`config.mk`:
```
export PLATFORM = ihp-sg13g2
export DESIGN_NAME = pipeline_hazard_ctrl
export DESIGN_NICKNAME = d
export VERILOG_FILES = /design/src/rtl/pipeline_hazard_ctrl_pkg.sv /design/src/rtl/pipeline_hazard_ctrl_hazard_detect.sv /design/src/rtl/pipeline_hazard_ctrl.sv
export SDC_FILE = /design/constraint.sdc
export NUM_CORES = 1
export LEC_CHECK = 0
export BUFFER_PORTS_ARGS = -buffer_cell sg13g2_buf_2
export CAP_MARGIN = 20
export CORE_ASPECT_RATIO = 1.2
export CORE_MARGIN = 25
export CORE_UTILIZATION = 53
export CTS_BUF_LIST = sg13g2_buf_16
export DETAILED_ROUTE_END_ITERATION = 8
export PLACE_DENSITY = 0.92
export SETUP_SLACK_MARGIN = 0.02
export SLEW_MARGIN = 5
export SYNTH_ARGS = -nofsm -noshare
export SYNTH_HDL_FRONTEND = slang
export SYNTH_HIERARCHICAL = 1
export SYNTH_SLANG_ARGS = --single-unit
```
`constraint.sdc`:
```
create_clock -name clock -period 2 [get_ports clock]
set_clock_uncertainty 0.2 [all_clocks]
set_input_delay 0.1 -clock clock [delete_from_list [all_inputs] [get_ports clock]]
set_output_delay 0.1 -clock clock [all_outputs]
set_load 0.01 [all_outputs]
```
`src/rtl/pipeline_hazard_ctrl_pkg.sv`:
```
// Shared types, state encodings and default parameters for the pipeline hazard controller.
package pipeline_hazard_ctrl_pkg;

    localparam int unsigned REG_W_DEF       = 5;
    localparam int unsigned FILL_CYCLES_DEF = 4;
    localparam int unsigned MEM_TIMEOUT_DEF = 8;
    localparam int unsigned CNT_W_DEF       = 16;

    typedef enum logic [1:0] {
        ST_FILL     = 2'd0,
        ST_RUN      = 2'd1,
        ST_MEM_WAIT = 2'd2,
        ST_ERROR    = 2'd3
    } state_e;

    // Stage control bundle driven onto the datapath each cycle.
    typedef struct packed {
        logic pc_write;
        logic if_id_write;
        logic id_ex_write;
        logic ex_mem_write;
        logic id_ex_bubble;
        logic if_id_flush;
        logic id_ex_flush;
        logic ex_mem_flush;
        logic mem_wb_bubble;
        logic pipe_ready;
    } ctrl_t;

    localparam ctrl_t CTRL_RUN = '{
        pc_write: 1'b1, if_id_write: 1'b1, id_ex_write: 1'b1, ex_mem_write: 1'b1,
        id_ex_bubble: 1'b0, if_id_flush: 1'b0, id_ex_flush: 1'b0, ex_mem_flush: 1'b0,
        mem_wb_bubble: 1'b0, pipe_ready: 1'b1};

    localparam ctrl_t CTRL_FILL = '{
        pc_write: 1'b0, if_id_write: 1'b1, id_ex_write: 1'b1, ex_mem_write: 1'b1,
        id_ex_bubble: 1'b0, if_id_flush: 1'b1, id_ex_flush: 1'b1, ex_mem_flush: 1'b1,
        mem_wb_bubble: 1'b1, pipe_ready: 1'b0};

    localparam ctrl_t CTRL_FREEZE = '{
        pc_write: 1'b0, if_id_write: 1'b0, id_ex_write: 1'b0, ex_mem_write: 1'b0,
        id_ex_bubble: 1'b0, if_id_flush: 1'b0, id_ex_flush: 1'b0, ex_mem_flush: 1'b0,
        mem_wb_bubble: 1'b1, pipe_ready: 1'b1};

    localparam ctrl_t CTRL_ERROR = '{
        pc_write: 1'b0, if_id_write: 1'b0, id_ex_write: 1'b0, ex_mem_write: 1'b0,
        id_ex_bubble: 1'b0, if_id_flush: 1'b0, id_ex_flush: 1'b0, ex_mem_flush: 1'b0,
        mem_wb_bubble: 1'b1, pipe_ready: 1'b0};

    // Normal-flow decode; a taken branch outranks the load-use stall since it kills ID anyway.
    function automatic ctrl_t run_decode(input logic branch, input logic hz);
        ctrl_t c;
        c = CTRL_RUN;
        if (branch) begin
            c.if_id_flush  = 1'b1;
            c.id_ex_flush  = 1'b1;
            c.ex_mem_flush = 1'b1;
        end else if (hz) begin
            c.pc_write     = 1'b0;
            c.if_id_write  = 1'b0;
            c.id_ex_bubble = 1'b1;
        end
        return c;
    endfunction

endpackage

```
`src/rtl/pipeline_hazard_ctrl_hazard_detect.sv`:
```
// Load-use hazard detection between the load in EX and the instruction in ID.
module hazard_detect
    import pipeline_hazard_ctrl_pkg::*;
#(
    parameter int unsigned REG_W = REG_W_DEF
) (
    input  logic [REG_W-1:0] id_rs1,
    input  logic [REG_W-1:0] id_rs2,
    input  logic             id_uses_rs2,
    input  logic             ex_memread,
    input  logic [REG_W-1:0] ex_rd,
    output logic             hz
);

    assign hz = ex_memread && (ex_rd != '0)
             && ((ex_rd == id_rs1) || (id_uses_rs2 && (ex_rd == id_rs2)));

endmodule

```
`src/rtl/pipeline_hazard_ctrl.sv`:
```
// Pipeline sequencing controller: post-reset fill, load-use stalls, branch flushes and memory wait/timeout.
module pipeline_hazard_ctrl
    import pipeline_hazard_ctrl_pkg::*;
#(
    parameter int unsigned REG_W       = REG_W_DEF,
    parameter int unsigned FILL_CYCLES = FILL_CYCLES_DEF,
    parameter int unsigned MEM_TIMEOUT = MEM_TIMEOUT_DEF,
    parameter int unsigned CNT_W       = CNT_W_DEF
) (
    input  logic             clock,
    input  logic             reset,
    input  logic [REG_W-1:0] id_rs1,
    input  logic [REG_W-1:0] id_rs2,
    input  logic             id_uses_rs2,
    input  logic             ex_memread,
    input  logic [REG_W-1:0] ex_rd,
    input  logic             ex_mem_pcsrc,
    input  logic             mem_req,
    input  logic             mem_ready,
    output logic             pc_write,
    output logic             if_id_write,
    output logic             id_ex_write,
    output logic             ex_mem_write,
    output logic             id_ex_bubble,
    output logic             if_id_flush,
    output logic             id_ex_flush,
    output logic             ex_mem_flush,
    output logic             mem_wb_bubble,
    output logic             pipe_ready,
    output logic             mem_error,
    output logic [CNT_W-1:0] stall_cycles,
    output logic [CNT_W-1:0] flush_count
);

    localparam int unsigned FILL_W = $clog2(FILL_CYCLES + 1);
    localparam int unsigned WAIT_W = $clog2(MEM_TIMEOUT + 1);

    state_e            state;
    state_e            state_nxt;
    logic [FILL_W-1:0] fill_cnt;
    logic [WAIT_W-1:0] wait_cnt;
    logic [WAIT_W-1:0] wait_cnt_nxt;
    logic              err_q;
    logic [CNT_W-1:0]  stall_q;
    logic [CNT_W-1:0]  flush_q;
    logic              hz;
    logic              flush_evt;
    logic              stall_evt;
    logic              timeout;
    ctrl_t             ctrl;

    hazard_detect #(.REG_W(REG_W)) u_hazard_detect (
        .id_rs1      (id_rs1),
        .id_rs2      (id_rs2),
        .id_uses_rs2 (id_uses_rs2),
        .ex_memread  (ex_memread),
        .ex_rd       (ex_rd),
        .hz          (hz)
    );

    // Next-state and Mealy output decode.
    always_comb begin
        state_nxt    = state;
        wait_cnt_nxt = wait_cnt;
        ctrl         = CTRL_RUN;
        flush_evt    = 1'b0;
        timeout      = 1'b0;
        unique case (state)
            ST_FILL: begin
                ctrl = CTRL_FILL;
                if (fill_cnt == FILL_W'(FILL_CYCLES - 1)) state_nxt = ST_RUN;
            end
            ST_RUN: begin
                if (mem_req && !mem_ready) begin
                    ctrl         = CTRL_FREEZE;
                    state_nxt    = ST_MEM_WAIT;
                    wait_cnt_nxt = WAIT_W'(1);
                end else begin
                    ctrl      = run_decode(ex_mem_pcsrc, hz);
                    flush_evt = ex_mem_pcsrc;
                end
            end
            ST_MEM_WAIT: begin
                if (mem_ready) begin
                    ctrl         = run_decode(ex_mem_pcsrc, hz);
                    flush_evt    = ex_mem_pcsrc;
                    state_nxt    = ST_RUN;
                    wait_cnt_nxt = '0;
                end else if (wait_cnt == WAIT_W'(MEM_TIMEOUT - 1)) begin
                    ctrl         = CTRL_FREEZE;
                    timeout      = 1'b1;
                    state_nxt    = ST_ERROR;
                    wait_cnt_nxt = WAIT_W'(MEM_TIMEOUT);
                end else begin
                    ctrl         = CTRL_FREEZE;
                    wait_cnt_nxt = wait_cnt + WAIT_W'(1);
                end
            end
            ST_ERROR: ctrl = CTRL_ERROR;
            default:  state_nxt = ST_FILL;
        endcase
    end

    assign stall_evt = ((state == ST_RUN) || (state == ST_MEM_WAIT)) && !ctrl.pc_write;

    // State, fill/wait counters, sticky error and saturating statistics.
    always_ff @(posedge clock or negedge reset) begin
        if (!reset) begin
            state    <= ST_FILL;
            fill_cnt <= '0;
            wait_cnt <= '0;
            err_q    <= 1'b0;
            stall_q  <= '0;
            flush_q  <= '0;
        end else begin
            state    <= state_nxt;
            wait_cnt <= wait_cnt_nxt;
            if (state == ST_FILL) fill_cnt <= fill_cnt + FILL_W'(1);
            if (timeout) err_q <= 1'b1;
            if (stall_evt && (stall_q != '1)) stall_q <= stall_q + CNT_W'(1);
            if (flush_evt && (flush_q != '1)) flush_q <= flush_q + CNT_W'(1);
        end
    end

    assign pc_write      = ctrl.pc_write;
    assign if_id_write   = ctrl.if_id_write;
    assign id_ex_write   = ctrl.id_ex_write;
    assign ex_mem_write  = ctrl.ex_mem_write;
    assign id_ex_bubble  = ctrl.id_ex_bubble;
    assign if_id_flush   = ctrl.if_id_flush;
    assign id_ex_flush   = ctrl.id_ex_flush;
    assign ex_mem_flush  = ctrl.ex_mem_flush;
    assign mem_wb_bubble = ctrl.mem_wb_bubble;
    assign pipe_ready    = ctrl.pipe_ready;
    assign mem_error     = err_q;
    assign stall_cycles  = stall_q;
    assign flush_count   = flush_q;

endmodule

```
* Word level (Yosys, flattened, before mapping) *
Index checks and enable logic that the tools add are counted.

word-level totals
  input port bits = 22
  logic and storage cells = 62
  output and inout port bits = 43
  register bits = 42

cells by class
  add/subtract/negate cells = 4
  reduce and logical (&&, ||, !) cells = 17
  equality and inequality tests = 12
  mux-type cells = 23

operator list
  operator                                                               count
  10-bit case mux with 4 select lines                                    1
  16-bit by 1-bit adder with 16-bit output, second input constant        2
  16-bit inequality test, second input constant                          2
  10-bit 2-to-1 mux                                                      2
  2-bit 2-to-1 mux                                                       6
  4-bit 2-to-1 mux                                                       3
  5-bit equality test                                                    2
  4-bit case mux with 2 select lines                                     1
  1-bit logical AND                                                      7
  1-bit 2-to-1 mux                                                       7
  2-bit case mux with 3 select lines                                     1
  5-bit nonzero test                                                     1
  4-bit by 1-bit adder with 4-bit output, second input constant          1
  2-bit equality test, second input constant                             2
  4-bit by 3-bit equality test with 1-bit output, second input constant  1
  2-bit inequality test, second input constant                           2
  4-bit AND reduction                                                    1
  3-bit by 1-bit adder with 3-bit output, second input constant          1
  3-bit by 2-bit equality test with 1-bit output, second input constant  1
  3-bit 2-to-1 mux                                                       1
  3-bit inequality test, second input constant                           1
  3-bit nonzero test                                                     1
  2-bit by 1-bit equality test with 1-bit output, second input constant  1
  1-bit zero test                                                        2
  other kinds (5)                                                        6

* Depth between registers and ports, before layout *
Gate-level depths: netlist (run 1).

  depth after elaboration = 11
  gate-level depth with buffers = 10
  depth with buffers taken out = 9

* Modules after synthesis *
Netlist (run 1), hierarchy kept.

by module, submodules not included
  module                area each (sq um)  cells an instance  instances  seq. area each (sq um)
  pipeline_hazard_ctrl  3775.7             217                1          2057.5
  hazard_detect         228.6              17                 1          0.0

* Worst setup path after synthesis (run 1) *
Ideal clock, no wire load.

  kind = input to register
  from = input ex_rd[1]
  to = register stall_q[10], in the netlist stall_cycles[10]
  buffers on the path = 0
  arrival = 1.187 ns
  required time = 1.676 ns
  path slack = 0.489 ns
  cell stages on the path = 9
  library setup time = 0.124 ns
  path through = xor2_1 -> nor4_2 -> nand3_1 -> a21oi_1 -> nand2b_1 -> o21ai_1 -> nand4_1 -> nor3_1 -> xor2_1

on the way
  word-level cells in the longest chain between the ends = 11
  elaborated cells on any way between the ends = 15
  classes of those cells = eq/ne: 2; mux: 5; reduce/logical: 8

ends and longest elaborated chain
  item                                     line                                                    text
  start, declared                          pipeline_hazard_ctrl.sv:16                              input logic [REG_W-1:0] ex_rd,
  5-bit equality test                      pipeline_hazard_ctrl_hazard_detect.sv:16                && ((ex_rd == id_rs1) || (id_uses_rs2 && (ex_rd == id_rs2)));
  1-bit logical AND                        pipeline_hazard_ctrl_hazard_detect.sv:16
  1-bit logical OR                         pipeline_hazard_ctrl_hazard_detect.sv:16
  1-bit logical AND (*)                    pipeline_hazard_ctrl_hazard_detect.sv:16
  net hz                                   pipeline_hazard_ctrl.sv:46                              logic hz;
  2-bit 2-to-1 mux (*)                     pipeline_hazard_ctrl_pkg.sv:58                          end else if (hz) begin
  2-bit 2-to-1 mux (*)                     pipeline_hazard_ctrl_pkg.sv:54                          if (branch) begin
  10-bit 2-to-1 mux (on tied branches)     pipeline_hazard_ctrl.sv:84, pipeline_hazard_ctrl.sv:74
  10-bit case mux with 4 select lines (*)  pipeline_hazard_ctrl.sv:68                              unique case (state)
  1-bit zero test (*)                      pipeline_hazard_ctrl.sv:104                             assign stall_evt = ((state == ST_RUN) || (state == ST_MEM_WAIT)) && !ctrl.pc_write;
  1-bit logical AND (*)                    pipeline_hazard_ctrl.sv:104
  1-bit logical AND (*)                    pipeline_hazard_ctrl.sv:120                             if (stall_evt && (stall_q != '1)) stall_q <= stall_q + CNT_W'(1);
  end signal, assigned                     pipeline_hazard_ctrl.sv:120
  end, declared                            pipeline_hazard_ctrl.sv:44                              logic [CNT_W-1:0] stall_q;

Mark *: on every way through the listed nets, which the timed path passes. The rest lies on a longest branch.
A chain may end at the register's enable or synchronous reset.

* Worst setup path in the final report (run 1) *
Ends and elaborated chain as after synthesis.

==> results of run 1 <==
-- cell families (layout without fill, tap and decap cells) --
logic type | after synthesis | in the layout | share of synthesized area (%)
buf+inv | 20 | 104 | 3.22
flops | 42 | 42 | 51.4
mux | 6 | 6 | 2.72
xor+xnor | 28 | 28 | 10.1
compound gates | 30 | 30 | 7.07
simple gates | 108 | 108 | 25.5
-- critical path, cell delays in order --
cell and delay [ns]:
sg13g2_buf_2 0.07, sg13g2_xor2_1 0.11, sg13g2_nor4_2 0.15, sg13g2_nand3_1 0.10, sg13g2_a21oi_1 0.10, sg13g2_nand2b_1 0.10, sg13g2_o21ai_1 0.09, sg13g2_nand4_1 0.34
sg13g2_nor3_1 0.20, sg13g2_xor2_1 0.14
-- registers in the layout, indices dropped and copies added, names as in the netlist --
register      cells
stall_cycles     16
state             2
fill_cnt          3
wait_cnt          4
mem_error         1
flush_count      16
-- placed cells by master (no fill, tap or decap), types with 7 or more instances in the layout --
master and instances:
sg13g2_xor2_1 13, sg13g2_nand4_1 10, sg13g2_xnor2_1 15, sg13g2_buf_2 64
sg13g2_nor2_1 18, sg13g2_nand2_1 16, sg13g2_a21oi_1 20, sg13g2_o21ai_1 7
sg13g2_nor3_1 10, sg13g2_and2_1 9, sg13g2_buf_1 10, sg13g2_inv_1 20
sg13g2_nand3_1 13, sg13g2_dfrbpq_1 42, sg13g2_buf_16 9
-- power by group through the flow --
stage / Combinational (W) / Sequential (W) / Clock, W
finish: 0.000479 / 0.00144 / 0.000927
detailed placement: 0.000487 / 0.00146 / 0
floorplan: 0.000263 / 0.00145 / 0
global route: 0.000536 / 0.00147 / 0.000972
global placement: 0.000473 / 0.00145 / 0
CTS: 0.000490 / 0.00145 / 0.000937
-- repair_timing --
item	4_1_cts	5_1_grt
setup buffers	0	0
hold buffers	1	0
endpoints found under the hold margin	2	0
gates resized for setup	0	0
-- per-stage QoR --
| stage | hold WS, ns | setup slack, ns | util [%] | std cells | total power [W] |
|---|---|---|---|---|---|
| 6_report | 0.0173 | 0.335 | 70.9 | 318 | 0.00285 |
| 3_3_place_gp | 0.0703 | 0.259 | 64.5 | 302 | 0.00192 |
| 5_1_grt | 0.0319 | 0.156 | 70.9 | 318 | 0.00298 |
| 3_5_place_dp | 0.0778 | 0.160 | 64.5 | 302 | 0.00194 |
| 2_1_floorplan | -0.00299 | 0.489 | - | 234 | 0.00172 |
| 4_1_cts | 0.00309 | 0.328 | 70.9 | 318 | 0.00287 |
-- worst max path at each step --
stage              from                to  slack, ns  cells after the start
5_1_grt        ex_rd[1]  stall_cycles[10]       0.16                     10
6_report       ex_rd[1]  stall_cycles[10]       0.33                     10
3_3_place_gp   ex_rd[1]  stall_cycles[10]       0.26                     10
4_1_cts        ex_rd[1]  stall_cycles[10]       0.33                     10
3_5_place_dp   ex_rd[1]  stall_cycles[10]       0.16                     10
2_1_floorplan  ex_rd[1]  stall_cycles[10]       0.49                      9
-- area by class of cell --
cell class | instances | area [sq um] | share of cell area, %
multi-input cells | 172 | 1820 | 35.9
inverters | 14 | 76.2 | 1.51
clock inverters | 6 | 32.7 | 0.645
clock buffers | 9 | 408 | 8.06
flip-flops and latches | 42 | 2060 | 40.6
repair buffers | 75 | 670 | 13.2
-- routing by layer --
| metal | global-route usage (%) | routed length, um | up-vias |
|---|---|---|---|
| Metal5 | 0 | 0 | - |
| Metal4 | 0 | 160 | 0 |
| Metal3 | 8.20 | 3010 | 38 |
| Metal2 | 16.4 | 4740 | 795 |
| Metal1 | - | - | 1000 |
==> flow_summary.json, run 1 <==
{
  "gp_congestion": 0.492,
  "yosys_warnings": 4,
  "finish.net_count": 336,
  "finalWirelength_um": 7910,
  "nWellTaps": 0,
  "path_max_fanout": 6,
  "crit_arrival_ns": 1.50,
  "transition_at_the_pin_with_the_smallest_max_transition_slack_ns": 0.331,
  "criticalPathCategory": "input port to flip-flop",
  "p_leak_nw": 165,
  "hold_path_end": "mem_error",
  "initial_core_util_pct": 56.1,
  "yosysMostFrequentCell": "sg13g2_dfrbpq_1",
  "critical_path_required_ns": 1.83,
  "detail_route.iter0.violations": 145,
  "synth.net_count": 256,
  "pins_over_their_fanout_limit": 0,
  "drcViolationCount": 0,
  "reg2regPathDepth": 6,
  "tritoncts": "built",
  "dieHeight_um": 145,
  "dp.final_hpwl_um": 6530,
  "drt-pass1-iter-count": 4,
  "dpl-instance-area_sq_um": 4600,
  "worstHoldPathCells": 3,
  "maxClockFrequency_mhz": 601,
  "timing.critical_path.to_type": "flip-flop",
  "drive_above_1_share_pct": 24.5,
  "timing.final.crit_share_pct": 83.3,
  "syn-cell-area_sq_um": 4000,
  "timing.hold.worst.class": "input port to flip-flop",
  "ant_nets": 0,
  "antennaDiodeCount": 0,
  "area_growth_syn_to_layout_pct": 26.4,
  "io_buffers": 64,
  "fin_setup_tns_ns": 0,
  "synthDominantCellAreaShare_pct": 51.4,
  "core_sq_um": 7140,
  "htreeDepth": 3,
  "maxSlewViolCount": 0,
  "clock_power_share_pct": 32.5,
  "total_routing_usage_reported_by_global_routing_pct": 5.96,
  "clock_tree.buffer_depth": 2,
  "rr_endpoint": "stall_cycles[10]",
  "initial_antenna_violation_count": 0,
  "share_of_the_yosys_chip_area_belonging_to_registers_pct": 51.4,
  "comb_power_share_pct": 16.8,
  "timing.final.hold_violations": 0,
  "row_count": 24,
  "synth_largest_area_cell": "sg13g2_dfrbpq_1",
  "vdd_ir_drop_max_mv": 6.38,
  "period_needed_ns": 1.67,
  "status": "completed",
  "clkTransAtPathRegs_ns": 0.02,
  "timing.reg2reg.setup_slack_ns": 0.40,
  "first_global_vias": 1881,
  "drv.max_cap_violation_count": 0,
  "setup_repair_after_global_routing_missed_its_margin": "false",
  "maxSlewHeadroom_pct": 86.8,
  "synthTopCellsByCount": "sg13g2_dfrbpq_1, sg13g2_a21oi_1, sg13g2_nor2_1",
  "synth_seq_cells": 42,
  "clk_sink_count": 42,
  "avgSynthCellArea_sq_um": 17.1,
  "hp-start": "mem_ready",
  "p_int_w": 0.00222,
  "detail_route.wl_per_cell_um": 24.9,
  "seq_power_share_pct": 50.7,
  "grt_max_degree": 9,
  "r2r-start": "state[1]",
  "wire_length_of_the_first_global_routing_pass_um": 12300,
  "die_width_um": 129,
  "floorplan.io_pins": 65,
  "die-area_sq_um": 18800,
  "cell_chosen_for_the_clock_root": "sg13g2_buf_16",
  "cell_count_after_synthesis": 234,
  "detailroute.via_count": 1833,
  "grt_overflow_total": 0,
  "total_power_density_per_cell_area_nw_per_um2": 563,
  "power_switching_w": 0.000626,
  "netSwitchingFraction_pct": 21.9,
  "via_per_inst": 5.76,
  "cts-buffers-inserted": 9,
  "start_kind": "input port",
  "report.final.setup_viol": 0,
  "synth_cell_types": 31,
  "clkLatencyLatePin_ns": 0.16,
  "fillerInstances": 325,
  "finalInstanceArea_sq_um": 5060,
  "synth_area_leaders": "sg13g2_dfrbpq_1, sg13g2_xnor2_1, sg13g2_xor2_1, sg13g2_a21oi_1, sg13g2_nor2_1",
  "synth-main-ff-cell": "sg13g2_dfrbpq_1"
}
Note: power is estimated with default switching activity, not from simulation.
==> run 2: changes to the inputs <==
CORE_UTILIZATION = 48   (was 53)
PLACE_DENSITY = 0.88   (was 0.92)
clock period = 1.4 ns   (was 2 ns; I/O delays follow)
==> run 2 against run 1 <==
The run now ends with setup timing unresolved. Worst hold slack better by 0.031 ns. Sequential share of layout area is 3.8 points lower. Global-route usage is 0.52 points higher. Final area is 11% higher. Total power is 49% higher. Combinational power is 84% higher. Critical path type unchanged. Critical endpoint is now stall_cycles[5]. Largest cell class unchanged. Largest power group unchanged.
==> flow_summary.json, run 2 (synthesis results as in run 1) <==
{
  "maxSlewViolCount": 0,
  "timing.critical_path.to_type": "flip-flop",
  "setup_repair_after_global_routing_missed_its_margin": "true",
  "grt_max_degree": 9,
  "drv.max_cap_violation_count": 0,
  "comb_power_share_pct": 20.7,
  "path_max_fanout": 6,
  "clock_power_share_pct": 31.3,
  "detail_route.wl_per_cell_um": 25.5,
  "cell_chosen_for_the_clock_root": "sg13g2_buf_16",
  "dpl-instance-area_sq_um": 4840,
  "total_power_density_per_cell_area_nw_per_um2": 760,
  "dieHeight_um": 150,
  "fin_worst_hold_slack_ns": 0.0484,
  "floorplan.io_pins": 65,
  "pins_over_their_fanout_limit": 0,
  "final_common_cell": "sg13g2_buf_2",
  "power_switching_w": 0.000972,
  "timing.final.crit_share_pct": 102,
  "failed_checks": "setup timing",
  "wire_length_of_the_first_global_routing_pass_um": 14000,
  "report.final.setup_viol": 6,
  "start_kind": "input port",
  "vdd_ir_drop_max_mv": 15.0,
  "criticalPathCategory": "input port to flip-flop",
  "grt_overflow_total": 0,
  "period_needed_ns": 1.43,
  "gp_congestion": 0.533,
  "drive_above_1_share_pct": 31.1,
  "nWellTaps": 0,
  "seq_power_share_pct": 48.0,
  "critical_path_required_ns": 1.24,
  "finalWorstSetupSlack_ns": -0.0315,
  "drcViolationCount": 0,
  "status": "finished with violations",
  "p_leak_nw": 203,
  "finish.net_count": 378,
  "critPathMostFrequentCell": "sg13g2_nand3_1",
  "detail_route.iter0.violations": 185,
  "clkLatencyLatePin_ns": 0.16,
  "die-area_sq_um": 20000,
  "first_global_vias": 2110,
  "ant_nets": 0,
  "power.total_w": 0.00426,
  "core_sq_um": 8110,
  "p_int_w": 0.00328,
  "dp.final_hpwl_um": 7080,
  "antennaDiodeCount": 0,
  "tritoncts": "built",
  "postLayoutCoreUtil_pct": 69.0,
  "clk_sink_count": 42,
  "worst_path_largest_cell_delay_ns": 0.20,
  "clock_tree.buffer_depth": 2,
  "cts-buffers-inserted": 9,
  "netSwitchingFraction_pct": 22.8,
  "finalWirelength_um": 9170,
  "htreeDepth": 3,
  "die_width_um": 133,
  "preCtsSetupSlack_ns": -0.293,
  "maxSlewHeadroom_pct": 90.9,
  "area_growth_syn_to_layout_pct": 39.8,
  "row_count": 26,
  "transition_at_the_pin_with_the_smallest_max_transition_slack_ns": 0.228,
  "crit_slowest_cell": "sg13g2_and2_2",
  "total_routing_usage_reported_by_global_routing_pct": 6.48,
  "mostFrequentLayoutCells": "sg13g2_buf_2, sg13g2_dfrbpq_1, sg13g2_buf_1, sg13g2_inv_1, sg13g2_a21oi_1",
  "timing.final.hold_violations": 0,
  "cp_cell_sequence": "buf_16, xor2_1, nor4_2, nand3_1, a21oi_2, nand2b_1, o21ai_1, and2_2, nand3_1, mux2_1",
  "drt-pass1-iter-count": 4,
  "via_per_inst": 5.85,
  "maxClockFrequency_mhz": 699,
  "timing.hold.worst.class": "input port to flip-flop",
  "initial_core_util_pct": 49.4,
  "io_buffers": 64,
  "detailroute.via_count": 2107,
  "crit_arrival_ns": 1.27,
  "clkTransAtPathRegs_ns": 0.02,
  "finalInstanceArea_sq_um": 5600,
  "initial_antenna_violation_count": 0
}
-- run 2: changes by cell type in the layout (fill, tap and decap cells not counted), moves of 4 or more --
cell / before / now
sg13g2_buf_1: 10 / 37
sg13g2_buf_2: 64 / 71
sg13g2_buf_8: 0 / 4
sg13g2_dfrbpq_1: 42 / 38
sg13g2_dfrbpq_2: 0 / 4
sg13g2_nor2_1: 18 / 14
sg13g2_nor2_2: 0 / 4
sg13g2_nor3_1: 10 / 6
sg13g2_nor3_2: 1 / 5
-- run 2: path summary, 6_finish.rpt --
kind                              from         endpoint  slack (ns)  cells after the start
setup / recovery             id_rs2[1]  stall_cycles[5]       -0.03                     10
hold / removal                 mem_req         state[0]        0.05                      4
setup reg to reg              state[1]  flush_count[10]        0.01                      6
hold reg to reg            fill_cnt[1]      fill_cnt[1]        0.08                      1
max in group asynchronous        reset   flush_count[2]        0.26                      4
min in group asynchronous        reset  flush_count[10]        0.32                      2
-- run 2: cell type report --
cell class | instances | area, sq um
clock inverters | 6 | 32.7
clock buffers | 9 | 408
inverters | 14 | 76.2
repair buffers | 117 | 1120
multi-input cells | 172 | 1900
flip-flops and latches | 42 | 2060
fillers | 372 | 2510
-- run 2: repair_timing --
action                                  in CTS  in global routing
gates resized for setup                     14                 21
pin swaps                                   12                 19
setup buffers                                5                  5
hold buffers                                 3                  0
endpoints found under the setup margin      22                 38
endpoints found under the hold margin        5                  0
-- run 2: worst max-delay path, delay by kind of cell --
family / cells / cell delay, ns
AO/OA/AOI/OAI: 2 / 0.20
XOR/XNOR: 1 / 0.11
buffers and inverters: 1 / 0.06
multiplexers: 1 / 0.16
AND/OR/NAND/NOR: 5 / 0.68
-- run 2: per-stage QoR --
step,cells,setup TNS [ns]
6_report,360,-0.0878
5_1_grt,360,-1.27
4_1_cts,355,-0.0401
3_5_place_dp,332,-3.54
3_3_place_gp,332,-2.42
2_1_floorplan,234,-0.180
-- run 2: layer usage --
| layer | global-route usage, % | wire, um | vias to the layer above |
|---|---|---|---|
| Metal5 | 0 | 0 | - |
| Metal1 | - | - | 1086 |
| Metal3 | 8.70 | 3490 | 64 |
| Metal4 | 0.0236 | 415 | 0 |
| Metal2 | 18.4 | 5260 | 957 |
-- run 2: power by group through the flow --
stage / clock, W / sequential (W) / combinational [W]
after floorplan: 0 / 0.00208 / 0.000379
after global placement: 0 / 0.00203 / 0.000768
after detailed placement: 0 / 0.00204 / 0.000799
after CTS: 0.00135 / 0.00203 / 0.000847
after global routing: 0.00140 / 0.00206 / 0.000968
final: 0.00133 / 0.00204 / 0.000883
==> run 3: changes to the inputs <==
CORE_UTILIZATION = 50   (was 48)
clock period = 1.6 ns   (was 1.4 ns; I/O delays follow)
==> run 3 against run 2 <==
The flow now finishes without violations. Die area is 2.6% lower. Final area fell by 6.6%. Core utilization down 0.77 points. Combinational power shrank 29%. Register-to-register slack gained 0.09 ns. Largest cell class unchanged. First-iteration DRC count fell by 25%.
==> flow_summary.json, run 3 (synthesis results as in run 1) <==
{
  "cts-buffers-inserted": 9,
  "timing.final.hold_violations": 0,
  "nWellTaps": 0,
  "finalInstanceArea_sq_um": 5230,
  "vdd_ir_drop_max_mv": 4.62,
  "drt-pass1-iter-count": 4,
  "fin_worst_hold_slack_ns": 0.0100,
  "drive_above_1_share_pct": 26.4,
  "ant_nets": 0,
  "drv.max_cap_violation_count": 0,
  "crit_slowest_cell": "sg13g2_nand4_1",
  "tritoncts": "built",
  "maxSlewViolCount": 0,
  "grt_most_used_layer": "Metal2",
  "pins_over_their_fanout_limit": 0,
  "fin_setup_tns_ns": 0,
  "die-area_sq_um": 19500,
  "core_sq_um": 7670,
  "first_global_vias": 1885,
  "htreeDepth": 3,
  "worst_path_largest_cell_delay_ns": 0.27,
  "grt_util_metal3_pct": 7.80,
  "setup_repair_after_global_routing_missed_its_margin": "false",
  "period_needed_ns": 1.50,
  "preCtsSetupSlack_ns": -0.115,
  "status": "completed",
  "cp_cell_sequence": "and4_1, and3_1, nand4_1, and4_1, xor2_1",
  "routed-wl-metal4_um": 190,
  "area_growth_syn_to_layout_pct": 30.6,
  "finalWorstSetupSlack_ns": 0.103,
  "crit_arrival_ns": 1.34,
  "total_power_density_per_cell_area_nw_per_um2": 690,
  "report.final.setup_viol": 0,
  "grt_overflow_total": 0,
  "detailroute.wirelength.metal3_um": 3200,
  "p_leak_nw": 194,
  "gp_congestion": 0.510,
  "clk_sink_count": 42,
  "cell_chosen_for_the_clock_root": "sg13g2_buf_16",
  "grtUsagemetal4_pct": 0.0237,
  "initial_antenna_violation_count": 0,
  "detail_route.iter0.violations": 139,
  "finalWirelength_um": 8240,
  "dpl-instance-area_sq_um": 4690,
  "row_count": 25,
  "detailroute.via_count": 1930,
  "final_common_cell": "sg13g2_buf_2",
  "antennaDiodeCount": 0,
  "via_per_inst": 5.80,
  "clkTransAtPathRegs_ns": 0.02,
  "finish.net_count": 351,
  "transition_at_the_pin_with_the_smallest_max_transition_slack_ns": 0.277,
  "timing.critical_path.to_type": "flip-flop",
  "clock_tree.buffer_depth": 2,
  "io_buffers": 64,
  "start_kind": "flip-flop",
  "maxSlewHeadroom_pct": 88.9,
  "critPathMostFrequentCell": "sg13g2_and4_1",
  "timing.final.crit_share_pct": 93.6,
  "clkLatencyLatePin_ns": 0.16,
  "initial_core_util_pct": 52.2,
  "maxClockFrequency_mhz": 668,
  "fillerInstances": 350,
  "wire_length_of_the_first_global_routing_pass_um": 12300,
  "global_routing_metal2_resource_utilization_pct": 16.4,
  "criticalPathCategory": "flip-flop to flip-flop",
  "critical_path_required_ns": 1.44,
  "cp_top_family": "simple AND/OR/NAND/NOR gates",
  "total_routing_usage_reported_by_global_routing_pct": 5.79,
  "dieHeight_um": 148,
  "dp.final_hpwl_um": 6580,
  "path_max_fanout": 5,
  "drcViolationCount": 0,
  "total_buffers_and_inverters_traversed_by_the_critical_path": 0,
  "detail_route.wirelength.metal2_um": 4850,
  "detail_route.wl_per_cell_um": 24.8,
  "floorplan.io_pins": 65,
  "mostFrequentLayoutCells": "sg13g2_buf_2, sg13g2_dfrbpq_1, sg13g2_buf_1, sg13g2_inv_1, sg13g2_a21oi_1",
  "timing.hold.worst.class": "input port to flip-flop",
  "grt_max_degree": 9,
  "die_width_um": 132
}
[run 3: cell types whose count changed in the layout (fill, tap and decap cells not counted), moves of 2 or more]
| cell | change |
|---|---|
| sg13g2_buf_8 | -4 |
| sg13g2_dfrbpq_1 | +4 |
| sg13g2_nor2_2 | -4 |
| sg13g2_buf_1 | -16 |
| sg13g2_nor2_1 | +4 |
| sg13g2_nor2b_2 | -2 |
| sg13g2_nor2b_1 | +2 |
| sg13g2_buf_2 | -5 |
| sg13g2_dfrbpq_2 | -4 |
[run 3: final cells by class]
| class | count | area (sq um) | area share (%) |
|---|---|---|---|
| flip-flops and latches | 42 | 2060 | 39.3 |
| multi-input cells | 172 | 1860 | 35.5 |
| repair buffers | 90 | 798 | 15.3 |
| clock buffers | 9 | 408 | 7.80 |
| inverters | 14 | 76.2 | 1.46 |
| clock inverters | 6 | 32.7 | 0.624 |
[run 3: path summary, 6_finish.rpt]
| path | slack (ns) | end | start | cells past startpoint |
|---|---|---|---|---|
| hold / removal | 0.01 | wait_cnt[2] | mem_ready | 4 |
| hold reg to reg | 0.08 | fill_cnt[1] | fill_cnt[1] | 1 |
| min in group asynchronous | 0.31 | flush_count[7] | reset | 2 |
| setup / recovery | 0.10 | flush_count[4] | flush_count[8] | 5 |
| setup reg to reg | 0.10 | flush_count[4] | flush_count[8] | 5 |
| max in group asynchronous | 0.47 | stall_cycles[10] | reset | 4 |
[run 3: what timing repair did]
item | CTS | global route
endpoints found under the setup margin | 0 | 18
hold buffers | 2 | 0
resized for setup | 0 | 7
hold endpoints to repair | 6 | 0
setup buffers | 0 | 3
[run 3: worst min-delay path, delay by kind of cell]
kind | cells | cell delay (ns)
simple gates | 1 | 0.04
compound gates | 1 | 0.07
buf+inv | 2 | 0.14
[run 3: where the power goes]
| part | switching (W) | internal, W |
|---|---|---|
| clock network | 0.000340 | 0.000827 |
| registers | 0.000134 | 0.00168 |
| logic | 0.000338 | 0.000289 |
| total | 0.000812 | 0.00280 |
[run 3: stage by stage]
stage	total power, W	utilization (%)	cells
final	0.00361	68.2	333
after global routing	0.00375	68.2	333
after CTS	0.00362	67.3	330
after detailed placement	0.00244	61.2	313
after global placement	0.00241	61.2	313
after floorplan	0.00214	-	234
[run 3: layer usage]
layer   vias to the layer above  share of wire, %
Metal5                        -                 0
Metal4                        0               2.3
Metal3                       32                39
Metal2                      865                59
Metal1                     1033                 -
